<file path="src/rtl/fp_addsub_seq.sv">
// Multi-cycle floating-point adder/subtractor: IDLE -> UNPACK -> ALIGN -> ADD -> NORM -> ROUND.
// Subnormal inputs are flushed to signed zero; results that would be subnormal flush to zero with underflow.
module fp_addsub_seq #(
  parameter int EXP_W = 8,
  parameter int MAN_W = 23,
  localparam int W = 1 + EXP_W + MAN_W
) (
  input  logic         i_clk,
  input  logic         i_reset,
  input  logic         i_start,
  input  logic [W-1:0] i_op_a,
  input  logic [W-1:0] i_op_b,
  input  logic         i_op_code,
  input  logic         i_round_mode,
  output logic [W-1:0] o_result,
  output logic [4:0]   o_flags,
  output logic         o_valid_out,
  output logic         o_busy
);
  localparam int MW = MAN_W + 5;
  localparam int MR = MAN_W + 2;
  localparam int EW = EXP_W + $clog2(MAN_W + 5) + 1;
  localparam logic [EXP_W-1:0] EXP_ONES = '1;
  localparam logic [W-1:0] QNAN = {1'b0, EXP_ONES, 1'b1, {(MAN_W-1){1'b0}}};

  typedef enum logic [2:0] {S_IDLE, S_UNPACK, S_ALIGN, S_ADD, S_NORM, S_ROUND} state_t;

  state_t           r_state;
  logic [W-1:0]     r_a, r_b;
  logic             r_sub, r_rm;
  logic             r_sa, r_sb;
  logic [EXP_W-1:0] r_ea, r_eb;
  logic [MAN_W:0]   r_ma, r_mb;
  logic             r_spec, r_spec_inv;
  logic [W-1:0]     r_spec_res;
  logic             r_xs, r_eff_sub;
  logic [EXP_W-1:0] r_xe;
  logic [MAN_W:0]   r_xm;
  logic [MAN_W+3:0] r_yext;
  logic [MW-1:0]    r_sum;
  logic [MAN_W+3:0] r_nm;
  logic [EW-1:0]    r_ne;
  logic             r_nzero, r_nuf;
  logic [W-1:0]     r_result;
  logic [4:0]       r_flags;
  logic             r_valid, r_busy;

  // UNPACK: field split, flush-to-zero, special-value classification
  logic             w_sa, w_sb, w_za, w_zb, w_ia, w_ib, w_na, w_nb;
  logic [EXP_W-1:0] w_ea, w_eb;
  logic [MAN_W-1:0] w_fa, w_fb;
  logic [MAN_W:0]   w_ma, w_mb;
  logic             w_spec, w_spec_inv;
  logic [W-1:0]     w_spec_res;

  always_comb begin
    w_sa = r_a[W-1];
    w_sb = r_b[W-1] ^ r_sub;
    w_ea = r_a[W-2 -: EXP_W];
    w_eb = r_b[W-2 -: EXP_W];
    w_fa = r_a[MAN_W-1:0];
    w_fb = r_b[MAN_W-1:0];
    w_za = (w_ea == '0);
    w_zb = (w_eb == '0);
    w_ia = (w_ea == EXP_ONES) && (w_fa == '0);
    w_ib = (w_eb == EXP_ONES) && (w_fb == '0);
    w_na = (w_ea == EXP_ONES) && (w_fa != '0);
    w_nb = (w_eb == EXP_ONES) && (w_fb != '0);
    w_ma = w_za ? '0 : {1'b1, w_fa};
    w_mb = w_zb ? '0 : {1'b1, w_fb};
    w_spec     = 1'b1;
    w_spec_inv = 1'b0;
    w_spec_res = '0;
    if (w_na || w_nb || (w_ia && w_ib && (w_sa != w_sb))) begin
      w_spec_res = QNAN;
      w_spec_inv = 1'b1;
    end else if (w_ia) begin
      w_spec_res = {w_sa, EXP_ONES, {MAN_W{1'b0}}};
    end else if (w_ib) begin
      w_spec_res = {w_sb, EXP_ONES, {MAN_W{1'b0}}};
    end else if (w_za && w_zb) begin
      w_spec_res = {w_sa & w_sb, {(W-1){1'b0}}};
    end else begin
      w_spec = 1'b0;
    end
  end

  // ALIGN: larger magnitude becomes X; Y shifted into {mant, G, R, S}
  logic             w_age, w_xs, w_ys;
  logic [EXP_W-1:0] w_xe, w_ye, w_d;
  logic [MAN_W:0]   w_xm, w_ym;
  logic [MAN_W+2:0] w_ext;
  logic             w_st;
  logic [MAN_W+3:0] w_yext;

  always_comb begin
    w_age = {r_ea, r_ma} >= {r_eb, r_mb};
    if (w_age) begin
      w_xs = r_sa; w_xe = r_ea; w_xm = r_ma;
      w_ys = r_sb; w_ye = r_eb; w_ym = r_mb;
    end else begin
      w_xs = r_sb; w_xe = r_eb; w_xm = r_mb;
      w_ys = r_sa; w_ye = r_ea; w_ym = r_ma;
    end
    w_d   = w_xe - w_ye;
    w_ext = {w_ym, 2'b00};
    w_st  = 1'b0;
    for (int i = 0; i < MAN_W + 3; i++)
      if (i < int'(w_d)) w_st = w_st | w_ext[i];
    w_yext = {w_ext >> w_d, w_st};
  end

  // ADD: magnitude add/subtract, X >= Y so subtraction never goes negative
  logic [MW-1:0] w_xx, w_yy, w_sum;

  always_comb begin
    w_xx  = {1'b0, r_xm, 3'b000};
    w_yy  = {1'b0, r_yext};
    w_sum = r_eff_sub ? (w_xx - w_yy) : (w_xx + w_yy);
  end

  // NORM: carry handling or leading-zero left shift; exponent kept signed-wide
  int               w_lz;
  logic [MAN_W+3:0] w_nm;
  logic [EW-1:0]    w_ne;

  always_comb begin
    w_lz = MAN_W + 4;
    for (int i = 0; i <= MAN_W + 3; i++)
      if (r_sum[i]) w_lz = MAN_W + 3 - i;
    if (r_sum[MW-1]) begin
      w_nm = {r_sum[MW-1:2], r_sum[1] | r_sum[0]};
      w_ne = {{(EW-EXP_W){1'b0}}, r_xe} + EW'(1);
    end else begin
      w_nm = r_sum[MAN_W+3:0] << w_lz;
      w_ne = {{(EW-EXP_W){1'b0}}, r_xe} - EW'(w_lz);
    end
  end

  // ROUND: RNE/RTZ increment, renormalise on carry, resolve exceptions
  logic             w_g, w_r, w_s, w_inc;
  logic [MR-1:0]    w_mr;
  logic [MAN_W-1:0] w_frac;
  logic [EW-1:0]    w_re;
  logic [W-1:0]     w_res;
  logic [4:0]       w_fl;

  always_comb begin
    w_g   = r_nm[2];
    w_r   = r_nm[1];
    w_s   = r_nm[0];
    w_inc = ~r_rm & w_g & (w_r | w_s | r_nm[3]);
    w_mr  = {1'b0, r_nm[MAN_W+3:3]} + MR'(w_inc);
    if (w_mr[MR-1]) begin
      w_frac = w_mr[MAN_W:1];
      w_re   = r_ne + EW'(1);
    end else begin
      w_frac = w_mr[MAN_W-1:0];
      w_re   = r_ne;
    end
    w_res = {r_xs, w_re[EXP_W-1:0], w_frac};
    w_fl  = {4'b0000, w_g | w_r | w_s};
    if (r_spec) begin
      w_res = r_spec_res;
      w_fl  = {r_spec_inv, 4'b0000};
    end else if (r_nzero) begin
      w_res = '0;
      w_fl  = '0;
    end else if (r_nuf) begin
      w_res = {r_xs, {(W-1){1'b0}}};
      w_fl  = 5'b00011;
    end else if (w_re >= {{(EW-EXP_W){1'b0}}, EXP_ONES}) begin
      w_res = r_rm ? {r_xs, EXP_ONES - EXP_W'(1), {MAN_W{1'b1}}}
                   : {r_xs, EXP_ONES, {MAN_W{1'b0}}};
      w_fl  = 5'b00101;
    end
  end

  always_ff @(posedge i_clk) begin
    if (i_reset) begin
      r_state    <= S_IDLE;
      r_a        <= '0;
      r_b        <= '0;
      r_sub      <= 1'b0;
      r_rm       <= 1'b0;
      r_sa       <= 1'b0;
      r_sb       <= 1'b0;
      r_ea       <= '0;
      r_eb       <= '0;
      r_ma       <= '0;
      r_mb       <= '0;
      r_spec     <= 1'b0;
      r_spec_inv <= 1'b0;
      r_spec_res <= '0;
      r_xs       <= 1'b0;
      r_eff_sub  <= 1'b0;
      r_xe       <= '0;
      r_xm       <= '0;
      r_yext     <= '0;
      r_sum      <= '0;
      r_nm       <= '0;
      r_ne       <= '0;
      r_nzero    <= 1'b0;
      r_nuf      <= 1'b0;
      r_result   <= '0;
      r_flags    <= '0;
      r_valid    <= 1'b0;
      r_busy     <= 1'b0;
    end else begin
      r_valid <= 1'b0;
      case (r_state)
        S_IDLE: if (i_start) begin
          r_a     <= i_op_a;
          r_b     <= i_op_b;
          r_sub   <= i_op_code;
          r_rm    <= i_round_mode;
          r_busy  <= 1'b1;
          r_state <= S_UNPACK;
        end
        S_UNPACK: begin
          r_sa       <= w_sa;
          r_sb       <= w_sb;
          r_ea       <= w_ea;
          r_eb       <= w_eb;
          r_ma       <= w_ma;
          r_mb       <= w_mb;
          r_spec     <= w_spec;
          r_spec_inv <= w_spec_inv;
          r_spec_res <= w_spec_res;
          r_state    <= S_ALIGN;
        end
        S_ALIGN: begin
          r_xs      <= w_xs;
          r_eff_sub <= w_xs ^ w_ys;
          r_xe      <= w_xe;
          r_xm      <= w_xm;
          r_yext    <= w_yext;
          r_state   <= S_ADD;
        end
        S_ADD: begin
          r_sum   <= w_sum;
          r_state <= S_NORM;
        end
        S_NORM: begin
          r_nm    <= w_nm;
          r_ne    <= w_ne;
          r_nzero <= (r_sum == '0);
          r_nuf   <= w_ne[EW-1] || (w_ne == '0);
          r_state <= S_ROUND;
        end
        S_ROUND: begin
          r_result <= w_res;
          r_flags  <= w_fl;
          r_valid  <= 1'b1;
          r_busy   <= 1'b0;
          r_state  <= S_IDLE;
        end
        default: r_state <= S_IDLE;
      endcase
    end
  end

  assign o_result    = r_result;
  assign o_flags     = r_flags;
  assign o_valid_out = r_valid;
  assign o_busy      = r_busy;

endmodule

</file>
<file path="config.mk">
export PLATFORM = asap7
export DESIGN_NAME = fp_addsub_seq
export DESIGN_NICKNAME = d
export VERILOG_FILES = /design/src/rtl/fp_addsub_seq.sv
export SDC_FILE = /design/constraint.sdc
export NUM_CORES = 1
export LEC_CHECK = 0
export ABC_CLOCK_PERIOD_IN_PS = 960
export BUFFER_PORTS_ARGS = -buffer_cell BUFx2_ASAP7_75t_R
export CAP_MARGIN = 10
export CORE_ASPECT_RATIO = 0.8
export CORE_MARGIN = 2.5
export CORE_UTILIZATION = 35
export CORNER = BC
export DETAILED_ROUTE_END_ITERATION = 10
export PLACE_DENSITY = 0.52
export SKIP_LAST_GASP = 1
export SLEW_MARGIN = 20
export SYNTH_ARGS = -nofsm -noshare
export SYNTH_HDL_FRONTEND = slang
export SYNTH_SLANG_ARGS = --single-unit
</file>
<file path="constraint.sdc">
# times in ps, capacitances in fF
create_clock -name i_clk -period 960 [get_ports i_clk]
set_input_delay 48 -clock i_clk [delete_from_list [all_inputs] [get_ports i_clk]]
set_output_delay 48 -clock i_clk [all_outputs]
set_load 2 [all_outputs]
</file>
* Word-level counts from Yosys, hierarchy flattened
Cells that the tools add are included.
** Storage, ports and cells
- Bits in registers :: 340
- Word-level logic and storage cells :: 215
- Input port bits :: 69
- Output and inout port bits :: 39
** Cells by class
- Bitwise logic cells :: 34
- Shift operators :: 2
- Multiplexer cells :: 87
- Add/subtract/negate cells :: 7
- $lt $le $gt $ge :: 26
- Reduce and logical (&&, ||, !) cells :: 22
- Eq/ne operators :: 9
** Operators with widths (count)
- 2-to-1 mux 32 bit :: 32
- 2-to-1 mux 24 bit :: 5
- less-than comparator 5 x 8 -> 1 bit (first input constant) :: 10
- less-than comparator 4 x 8 -> 1 bit (first input constant) :: 8
- 2-to-1 mux 31 bit :: 2
- zero test 23 bit :: 2
- nonzero test 23 bit :: 2
- 2-to-1 mux 1 bit :: 34
- >= comparator 32 bit :: 1
- less-than comparator 3 x 8 -> 1 bit (first input constant) :: 4
- left shift 27 x 32 -> 27 bit :: 1
- adder 27 x 27 -> 28 bit :: 1
- zero test 28 bit :: 1
- 2-to-1 mux 14 bit :: 2
- 2-to-1 mux 28 bit :: 1
- bitwise OR 1 bit :: 28
- subtractor 27 x 27 -> 28 bit :: 1
- 2-to-1 mux 27 bit :: 1
- >> shifter 26 x 8 -> 26 bit :: 1
- adder 24 x 1 -> 25 bit :: 1
- 2-to-1 mux 23 bit :: 1
- == test 8 bit (second input constant) :: 2
- zero test 8 bit :: 2
- less-than comparator 2 x 8 -> 1 bit (first input constant) :: 2
- other kinds (24) :: 42

* Longest topological paths before layout
Gate-level depths: netlist of the first run.
- Depth in word-level cells :: 51
- Mapped depth :: 20
- Mapped depth without buffers :: 19

* Worst setup path after synthesis of the first run
No wires, ideal clock.
- Path type :: reg-to-reg
- From :: register r_sum[2]
- To :: register r_nuf
- Library setup time :: 15.1 ps
- Slack :: 495.3 ps
- Clock period less this slack :: 464.7 ps
- Cell stages (with the launch flop) :: 20
- Required time :: 944.9 ps
- Arrival :: 449.6 ps
- Cell sequence :: DFFHQNx1 > AND2x2 > OA211x2 > OA211x2 > OA211x2 > OA211x2 > OAI21x1 > AOI21x1 > INVx1 > BUFx2 > BUFx2 > FAx1 > MAJx2 > MAJx2 > XNOR2x2 > AO21x1 > XOR2x2 > AND5x1 > AND5x1 > AO21x1
** On the way
- Word-level cells in the longest chain between the ends :: 29
** Ends and longest elaborated chain
- start, declared :: line 40 : logic [MW-1:0] r_sum;
- start signal, assigned :: line 241 : r_sum <= w_sum;
- 2-to-1 mux 32 bit * (25 in series) :: line 130 : if (r_sum[i]) w_lz = MAN_W + 3 - i;
- subtractor 8 x 14 -> 14 bit * :: line 136 : w_ne = {{(EW-EXP_W){1'b0}}, r_xe} - EW'(w_lz);
- 2-to-1 mux 14 bit * :: line 131 : if (r_sum[MW-1]) begin
- zero test 14 bit :: line 248 : r_nuf <= w_ne[EW-1] || (w_ne == '0);
- logical OR 1 bit * :: line 248
- end signal, assigned :: line 248
- end, declared :: line 43 : logic r_nzero, r_nuf;
Mark *: on every way between the ends. The rest lies on a longest branch, timed or not.
A chain may end at the register's enable or synchronous reset.

* Worst setup path after layout of the first run
- From :: register r_rm
- To :: register r_result[22], in the netlist o_result[22]
** On the way
- Word-level cells in the longest chain between the ends :: 10
- Elaborated cells between the ends (all ways) :: 12
** Ends and longest elaborated chain
- start, declared :: line 30 : logic r_sub, r_rm;
- start signal, assigned :: line 216 : r_rm <= i_round_mode;
- NOT 1 bit :: line 152 : w_inc = ~r_rm & w_g & (w_r | w_s | r_nm[3]);
- AND 1 bit (2 in series) :: line 152
- adder 24 x 1 -> 25 bit :: line 153 : w_mr = {1'b0, r_nm[MAN_W+3:3]} + MR'(w_inc);
- 2-to-1 mux 14 bit :: line 154 : if (w_mr[MR-1]) begin
- >= comparator 14 x 8 -> 1 bit :: line 172 : end else if (w_re >= {{(EW-EXP_W){1'b0}}, EXP_ONES}) begin
- 2-to-1 mux 31 bit * :: line 172
- 2-to-1 mux 31 bit * :: line 169 : end else if (r_nuf) begin
- 2-to-1 mux 32 bit * :: line 166 : end else if (r_nzero) begin
- 2-to-1 mux 32 bit * :: line 163 : if (r_spec) begin
- end signal, assigned :: line 252 : r_result <= w_res;
- end, declared :: line 44 : logic [W-1:0] r_result;
Marked as above.

==> results of run 1 <==
metal layers:
| layer | vias to the layer above | routed length, µm | track usage, % |
|---|---|---|---|
| M3 | 1256 | 3990 | 15.6 |
| M5 | 0 | 249 | 1.23 |
| M6 | 0 | 0 | 0 |
| M7 | - | 0 | 0 |
| M2 | 13800 | 3550 | 19.2 |
| M1 | 9377 | - | - |
| M4 | 148 | 626 | 1.47 |
layout make-up:
class | instances | area [µm²] | area share, %
clock buffers | 29 | 8.62 | 2.58
clock inverters | 3 | 0.802 | 0.240
inverters | 202 | 8.86 | 2.66
multi-input cells | 1871 | 203 | 60.8
flip-flops and latches | 305 | 88.9 | 26.7
well taps | 246 | 7.17 | 2.15
tie cells | 1 | 0.0437 | 0.0131
repair buffers | 216 | 16.4 | 4.92
registers in the layout, summed over array words and instances, names as in the netlist, 3 cells and up:
| register | cells |
|---|---|
| r_ne | 10 |
| r_ma | 24 |
| r_eb | 8 |
| r_xm | 24 |
| o_result | 32 |
| r_spec_res | 3 |
| o_flags | 4 |
| r_xe | 8 |
| r_sum | 28 |
| r_nm | 27 |
| r_yext | 27 |
| r_ea | 8 |
| r_state | 3 |
| r_b | 32 |
| r_a | 32 |
| r_mb | 24 |
cell usage in the layout, fill, tap and decap left out, types with 5 or more instances in the layout:
| cell type | n |
|---|---|
| BUFx3 | 10 |
| BUFx2 | 203 |
| NAND3x1 | 5 |
| INVx1 | 201 |
| OA211x2 | 226 |
| AO31x2 | 6 |
| OA22x2 | 7 |
| OR3x1 | 210 |
| OR2x2 | 57 |
| AO32x1 | 43 |
| OA31x2 | 14 |
| NOR2x1 | 86 |
| OA21x2 | 175 |
| OAI22x1 | 20 |
| XOR2x2 | 34 |
| AO221x1 | 23 |
| OR4x1 | 26 |
| NAND2x1 | 209 |
| AND2x2 | 84 |
| XNOR2x2 | 71 |
| AO211x2 | 7 |
| AND4x1 | 27 |
| AOI22x1 | 6 |
| OAI21x1 | 40 |
| BUFx24 | 5 |
| BUFx16f | 17 |
| AO22x1 | 19 |
| OA222x2 | 5 |
| OR5x1 | 12 |
| AND3x1 | 128 |
| AOI211x1 | 52 |
| AO21x1 | 153 |
| DFFHQNx1 | 305 |
| AOI21x1 | 47 |
| AND5x1 | 17 |
| MAJx2 | 43 |
where the power goes:
part           switching (mW)  internal, mW  leakage (nW)
logic                   0.723         0.642           165
registers              0.0587         0.538          49.9
clock network           0.188         0.260          8.98
total                   0.970          1.44           224
worst max-delay path, stage by stage, from the launching register on:
cell and delay [ps]:
DFFHQNx1 51, INVx1 16, OR3x1 31, OR5x1 47, OR5x1 43, OR2x2 24
OR4x1 27, OR4x1 35, OR5x1 44, OR4x1 36, OR3x1 25, AOI22x1 71
NOR2x1 86, AO21x1 31, AND4x1 13, OA211x2 21
through the flow:
stage	hold WS, ps	total power [mW]	setup slack, ps	instance area [µm²]
final	7.10	2.41	344	334
after global routing	2.75	2.48	329	334
after CTS	0.00486	2.40	350	333
after detailed placement	36.3	1.95	345	317
after global placement	35.8	1.95	351	316
after floorplan	34.5	1.83	495	317
worst max path at each step:
stage                                from                        end  slack, ps
global placement        r_rm$_SDFFE_PP0P_  o_result[22]$_SDFFE_PP0P_        351
detailed placement      r_rm$_SDFFE_PP0P_  o_result[22]$_SDFFE_PP0P_        345
global route            r_rm$_SDFFE_PP0P_  o_result[22]$_SDFFE_PP0P_        329
CTS                     r_rm$_SDFFE_PP0P_  o_result[22]$_SDFFE_PP0P_        350
floorplan           r_sum[2]$_SDFFE_PP0P_         r_nuf$_SDFFE_PP0P_        495
finish                  r_rm$_SDFFE_PP0P_  o_result[22]$_SDFFE_PP0P_        344
cell families after synthesis:
logic type	after synthesis	synth area share, %
other	1	0.0138
XOR/XNOR	105	5.32
adder cells (fa/ha/maj)	46	1.98
AO/OA/AOI/OAI	854	32.1
AND/OR/NAND/NOR	866	24.6
flip-flops	305	28.1
buffers and inverters	423	7.92
==> summary.txt, run 1 <==
Critical path
  • CP arrival: 687 ps
  • Setup CP Type: reg2reg
  • Critical Path RT: 1030 ps
  • CP max FO: 30
  • Internal reg-to-reg setup slack: 344 ps
  • Setup crit end kind: flip-flop
  • Startpoint Class: flip-flop
  • Reg2Reg Depth: 15
  • R2R Path End: o_result[22]$_SDFFE_PP0P_
  • RR Startpoint: r_rm$_SDFFE_PP0P_

Synth
  • Ys flop type: DFFHQNx1
  • Cell variety after synth: 44
  • Yosys top cell area share: 28.1%
  • Asr flop ratio synth: 0%
  • Flop and latch count out of synthesis: 305
  • Ys Warns: 1
  • Synth area leaders: DFFHQNx1 (28%), OA211x2 (8.3%), OR3x1 (5.8%)
  • Largest area contributor in the netlist: DFFHQNx1
  • Syn nets: 2,672
  • Commonest cells post-synth: DFFHQNx1 (305), OA211x2 (226), BUFx2 (216)
  • Syn avg cell area: 0.122 µm²
  • Most common cell in the netlist: DFFHQNx1
  • Syn Inst Count: 2,600
  • Synth Cell Area: 317 µm²
  • Sequential fraction of the synthesis area: 28.1%

Timing
  • Final setup viols: 0
  • Slew HR: 31.3%
  • Slew Limit Fails: 0
  • Final hold violations: 0
  • Worst slew pin tran: 220 ps
  • Fmax achieved: 1620 MHz
  • Setup Skew: 10.1 ps
  • RSZ-0062 raised after global routing: no
  • Min Tclk post-route: 616 ps
  • Total negative slack: 0 ps
  • Period utilization: 64.2%

Layout
  • FILL cells: 4,273
  • ANT cells: 0
  • Net count, final: 2,687
  • Share of layout cells above drive strength 1: 37.6%
  • Post-synthesis to final-layout area growth: 5.34%
  • Fin cells: 2,873
  • Core Util, Final: 37.5%

CTS
  • Reg clk slew, reported paths: 17 ps
  • Num CTS Buffers: 18
  • Worst skew pair latency: 73 ps
  • CTS Hold Bufs: 97
  • CTS tree: built
  • Post-CTS setup buffer count: 0
  • CTS H-Tree Depth: 1
  • Clock sinks: 305
  • Clk buf depth: 3
  • Post-CTS Resized: 0
  • CTS Root Cell: BUFx8

Routing
  • Post-Route WL: 8410 µm
  • Drt wl/cell: 2.93 µm
  • DR iter-0 viols: 744
  • Post-route DRC: 0
  • Drt pass-1 iters: 4
  • Antenna viol nets, final: 0
  • Via count: 24,600
  • Detail-routed via count per cell: 8.57

Floorplan
  • # rows: 98
  • Die width: 38.6 µm
  • Core region area: 889 µm²
  • Initial Util: 35.6%
  • Die Ht: 31.9 µm
  • DIE AREA: 1230 µm²
  • Top Ports: 108

Placed design
  • Placed insts: 2,742
  • GPL Wtd Cong: 0.613
  • PortBufs: 106
  • Final HPWL DP: 6120 µm

Global route
  • Vias in the first global route: 21,600
  • Global-route wire length before repair: 12,400 µm
  • Pin count of the biggest net entering global routing: 156
  • Remaining Overflow, GRT: 0
  • All-Layer GR Usage: 7.75%

Pwr
  • Power per cell area: 7230 nW/µm²
  • Peak VDD IR: 3.10 mV
  • Leakage Power: 224 nW

Worst hold path
  • Hold path cells: 3
  • Hold path startpoint: i_start
  • Worst Hold Path EP: r_state[0]$_SDFFE_PP0P_
  • HP Class: in2reg

Outcome
  • Status: complete, no violations

Flow run
  • Total of max-cap violations: 0
Note: power is estimated with default switching activity, not from simulation.
==> run 2, diff against run 1 <==
--- a/config.mk
+++ b/config.mk
@@ -5,7 +5,7 @@
 export SDC_FILE = /design/constraint.sdc
 export NUM_CORES = 1
 export LEC_CHECK = 0
-export ABC_CLOCK_PERIOD_IN_PS = 960
+export ABC_CLOCK_PERIOD_IN_PS = 610
 export BUFFER_PORTS_ARGS = -buffer_cell BUFx2_ASAP7_75t_R
 export CAP_MARGIN = 10
 export CORE_ASPECT_RATIO = 0.8
==> constraint.sdc (replaced) <==
# times in ps, capacitances in fF
create_clock -name i_clk -period 610 [get_ports i_clk]
set_input_delay 30.5 -clock i_clk [delete_from_list [all_inputs] [get_ports i_clk]]
set_output_delay 30.5 -clock i_clk [all_outputs]
set_load 2 [all_outputs]
==> run 2 against run 1 <==
Global-route usage increased by 0.19 points; die area unchanged; clock power increased by 36%; sequential power increased by 57%; via count increased by 1.9%; cell count increased by 2.9%; critical path type unchanged; critical endpoint is now r_yext[1]$_SDFFE_PP0P_; highest routed layer is now M6.
==> summary.txt, run 2 (synthesis gave the netlist of run 1 again) <==
Routing
  • Antenna viol nets, final: 0
  • Drt wl/cell: 2.90 µm
  • Detail-routed via count per cell: 8.49
  • Post-Route WL: 8560 µm
  • Via count: 25,100
  • Drt pass-1 iters: 6
  • DR iter-0 viols: 638
  • Post-route DRC: 0

Pwr
  • Peak VDD IR: 3.38 mV
  • Leakage Power: 227 nW
  • Power per cell area: 11,000 nW/µm²

Floorplan
  • # rows: 98
  • Die width: 38.6 µm
  • Die Ht: 31.9 µm
  • DIE AREA: 1230 µm²
  • Top Ports: 108
  • Core region area: 889 µm²
  • Initial Util: 35.6%

Global route
  • All-Layer GR Usage: 7.95%
  • Global-route wire length before repair: 12,700 µm
  • Vias in the first global route: 22,100
  • Remaining Overflow, GRT: 0
  • Pin count of the biggest net entering global routing: 135

Outcome
  • Status: complete, no violations

Critical path
  • CP max FO: 22
  • Slowest Stage Delay on Critical Path: 63 ps
  • Startpoint Class: flip-flop
  • CP cell instances: XNOR2x2 -> AND2x2 -> AND3x1 -> AND3x1 -> OA31x2 -> OA31x2 -> AOI221x1 -> OR4x1 -> AO32x1 -> NOR2x1 -> AND3x1 -> AO221x1 -> AO22x1 -> OA31x2
  • Setup CP Type: reg2reg
  • Slowest-stage cell, CP: NOR2x1
  • CP arrival: 593 ps
  • Internal reg-to-reg setup slack: 75 ps
  • Critical Path RT: 668 ps
  • Setup crit end kind: flip-flop

CTS
  • CTS tree: built
  • Post-CTS Resized: 0
  • Clock sinks: 305
  • Reg clk slew, reported paths: 16 ps
  • Worst skew pair latency: 70 ps
  • CTS Root Cell: BUFx8
  • CTS H-Tree Depth: 1
  • Num CTS Buffers: 17
  • Clk buf depth: 3

Flow run
  • Total of max-cap violations: 0

Placed design
  • Final HPWL DP: 6280 µm
  • PortBufs: 106
  • GPL Wtd Cong: 0.590

Layout
  • Core Util, Final: 38.0%
  • Most frequent cells in the layout: DFFHQNx1 (305), BUFx2 (276), OA211x2 (226)
  • ANT cells: 0
  • Most common cell after layout, fill and taps aside: DFFHQNx1
  • Post-synthesis to final-layout area growth: 6.78%
  • Net count, final: 2,771
  • Share of layout cells above drive strength 1: 39.5%

Timing
  • Setup Skew: 7.62 ps
  • Final setup viols: 0
  • Period utilization: 87.7%
  • Slew Limit Fails: 0
  • Total negative slack: 0 ps
  • Worst slew pin tran: 221 ps
  • Min Tclk post-route: 535 ps
  • Slew HR: 31.0%
  • Fmax achieved: 1870 MHz
  • Final hold violations: 0
  • RSZ-0062 raised after global routing: no

Worst hold path
  • HP Class: in2reg
-- run 2: changes by cell type in the layout (fill, tap and decap cells not counted) --
cell and change:
BUFx2 +73, BUFx3 +11, BUFx16f -3, BUFx24 -3
BUFx4f -2, BUFx6f +2, BUFx12 +1, CKINVDCx11 -1
CKINVDCx6p67 +1, INVx3 +1, INVx5 +1, INVx6 +1
-- run 2: critical path: cells and delay by family, from the launching register on --
| family | cells | cell delay [ps] |
|---|---|---|
| AND/OR/NAND/NOR | 6 | 214 |
| AO/OA/AOI/OAI | 7 | 203 |
| flip-flops | 1 | 49 |
| XOR/XNOR | 1 | 48 |
-- run 2: final timing paths --
path,endpoint,depth (start not counted),start
max,r_yext[1]$_SDFFE_PP0P_,14,r_ea[0]$_SDFFE_PP0P_
min,r_state[0]$_SDFFE_PP0P_,4,i_start
min reg2reg,o_flags[0]$_SDFFE_PP0P_,1,o_flags[0]$_SDFFE_PP0P_
max reg2reg,r_yext[1]$_SDFFE_PP0P_,14,r_ea[0]$_SDFFE_PP0P_
-- run 2: power by group --
group | internal, mW | total (mW) | switching (mW) | leakage, nW
clock | 0.319 | 0.608 | 0.289 | 7.17
combinational | 1.03 | 2.18 | 1.16 | 170
sequential | 0.846 | 0.939 | 0.0924 | 49.9
total | 2.19 | 3.73 | 1.54 | 227
-- run 2: layer usage --
layer | routed length [µm] | global-route usage, % | vias to the layer above
M1 | - | - | 9543
M2 | 3550 | 19.1 | 14200
M3 | 4130 | 16.4 | 1260
M4 | 680 | 1.82 | 130
M5 | 200 | 0.989 | 2
M6 | 1 | 0 | 0
M7 | 0 | 0 | -
-- run 2: stage by stage --
step                      std cells  hold slack (ps)  instance area [µm²]  setup slack (ps)  power, mW
after floorplan                2600             34.5                  317               145       2.89
after global placement         2755             35.8                  318              93.2       3.08
after detailed placement       2755             35.8                  318              84.5       3.09
after CTS                      2954            0.557                  338              84.9       3.71
after global routing           2955            0.691                  338              62.6       3.83
final                          2955             3.46                  338              74.7       3.73
-- run 2: final cells by class --
cell class                 instances  area (µm²)
tap                              246        7.17
timing repair buffer             301        22.7
tie                                1      0.0437
sequential                       305        88.9
fill                            4231         551
multi-input combinational       1871         203
clock buffer                      23        6.66
inverter                         202        8.86
clock inverter                     6        1.06
-- run 2: repair_timing --
action	4_1_cts	5_1_grt
hold buffers	170	0
hold endpoints to repair	75	0
setup endpoints to repair	0	0
setup buffers	0	0
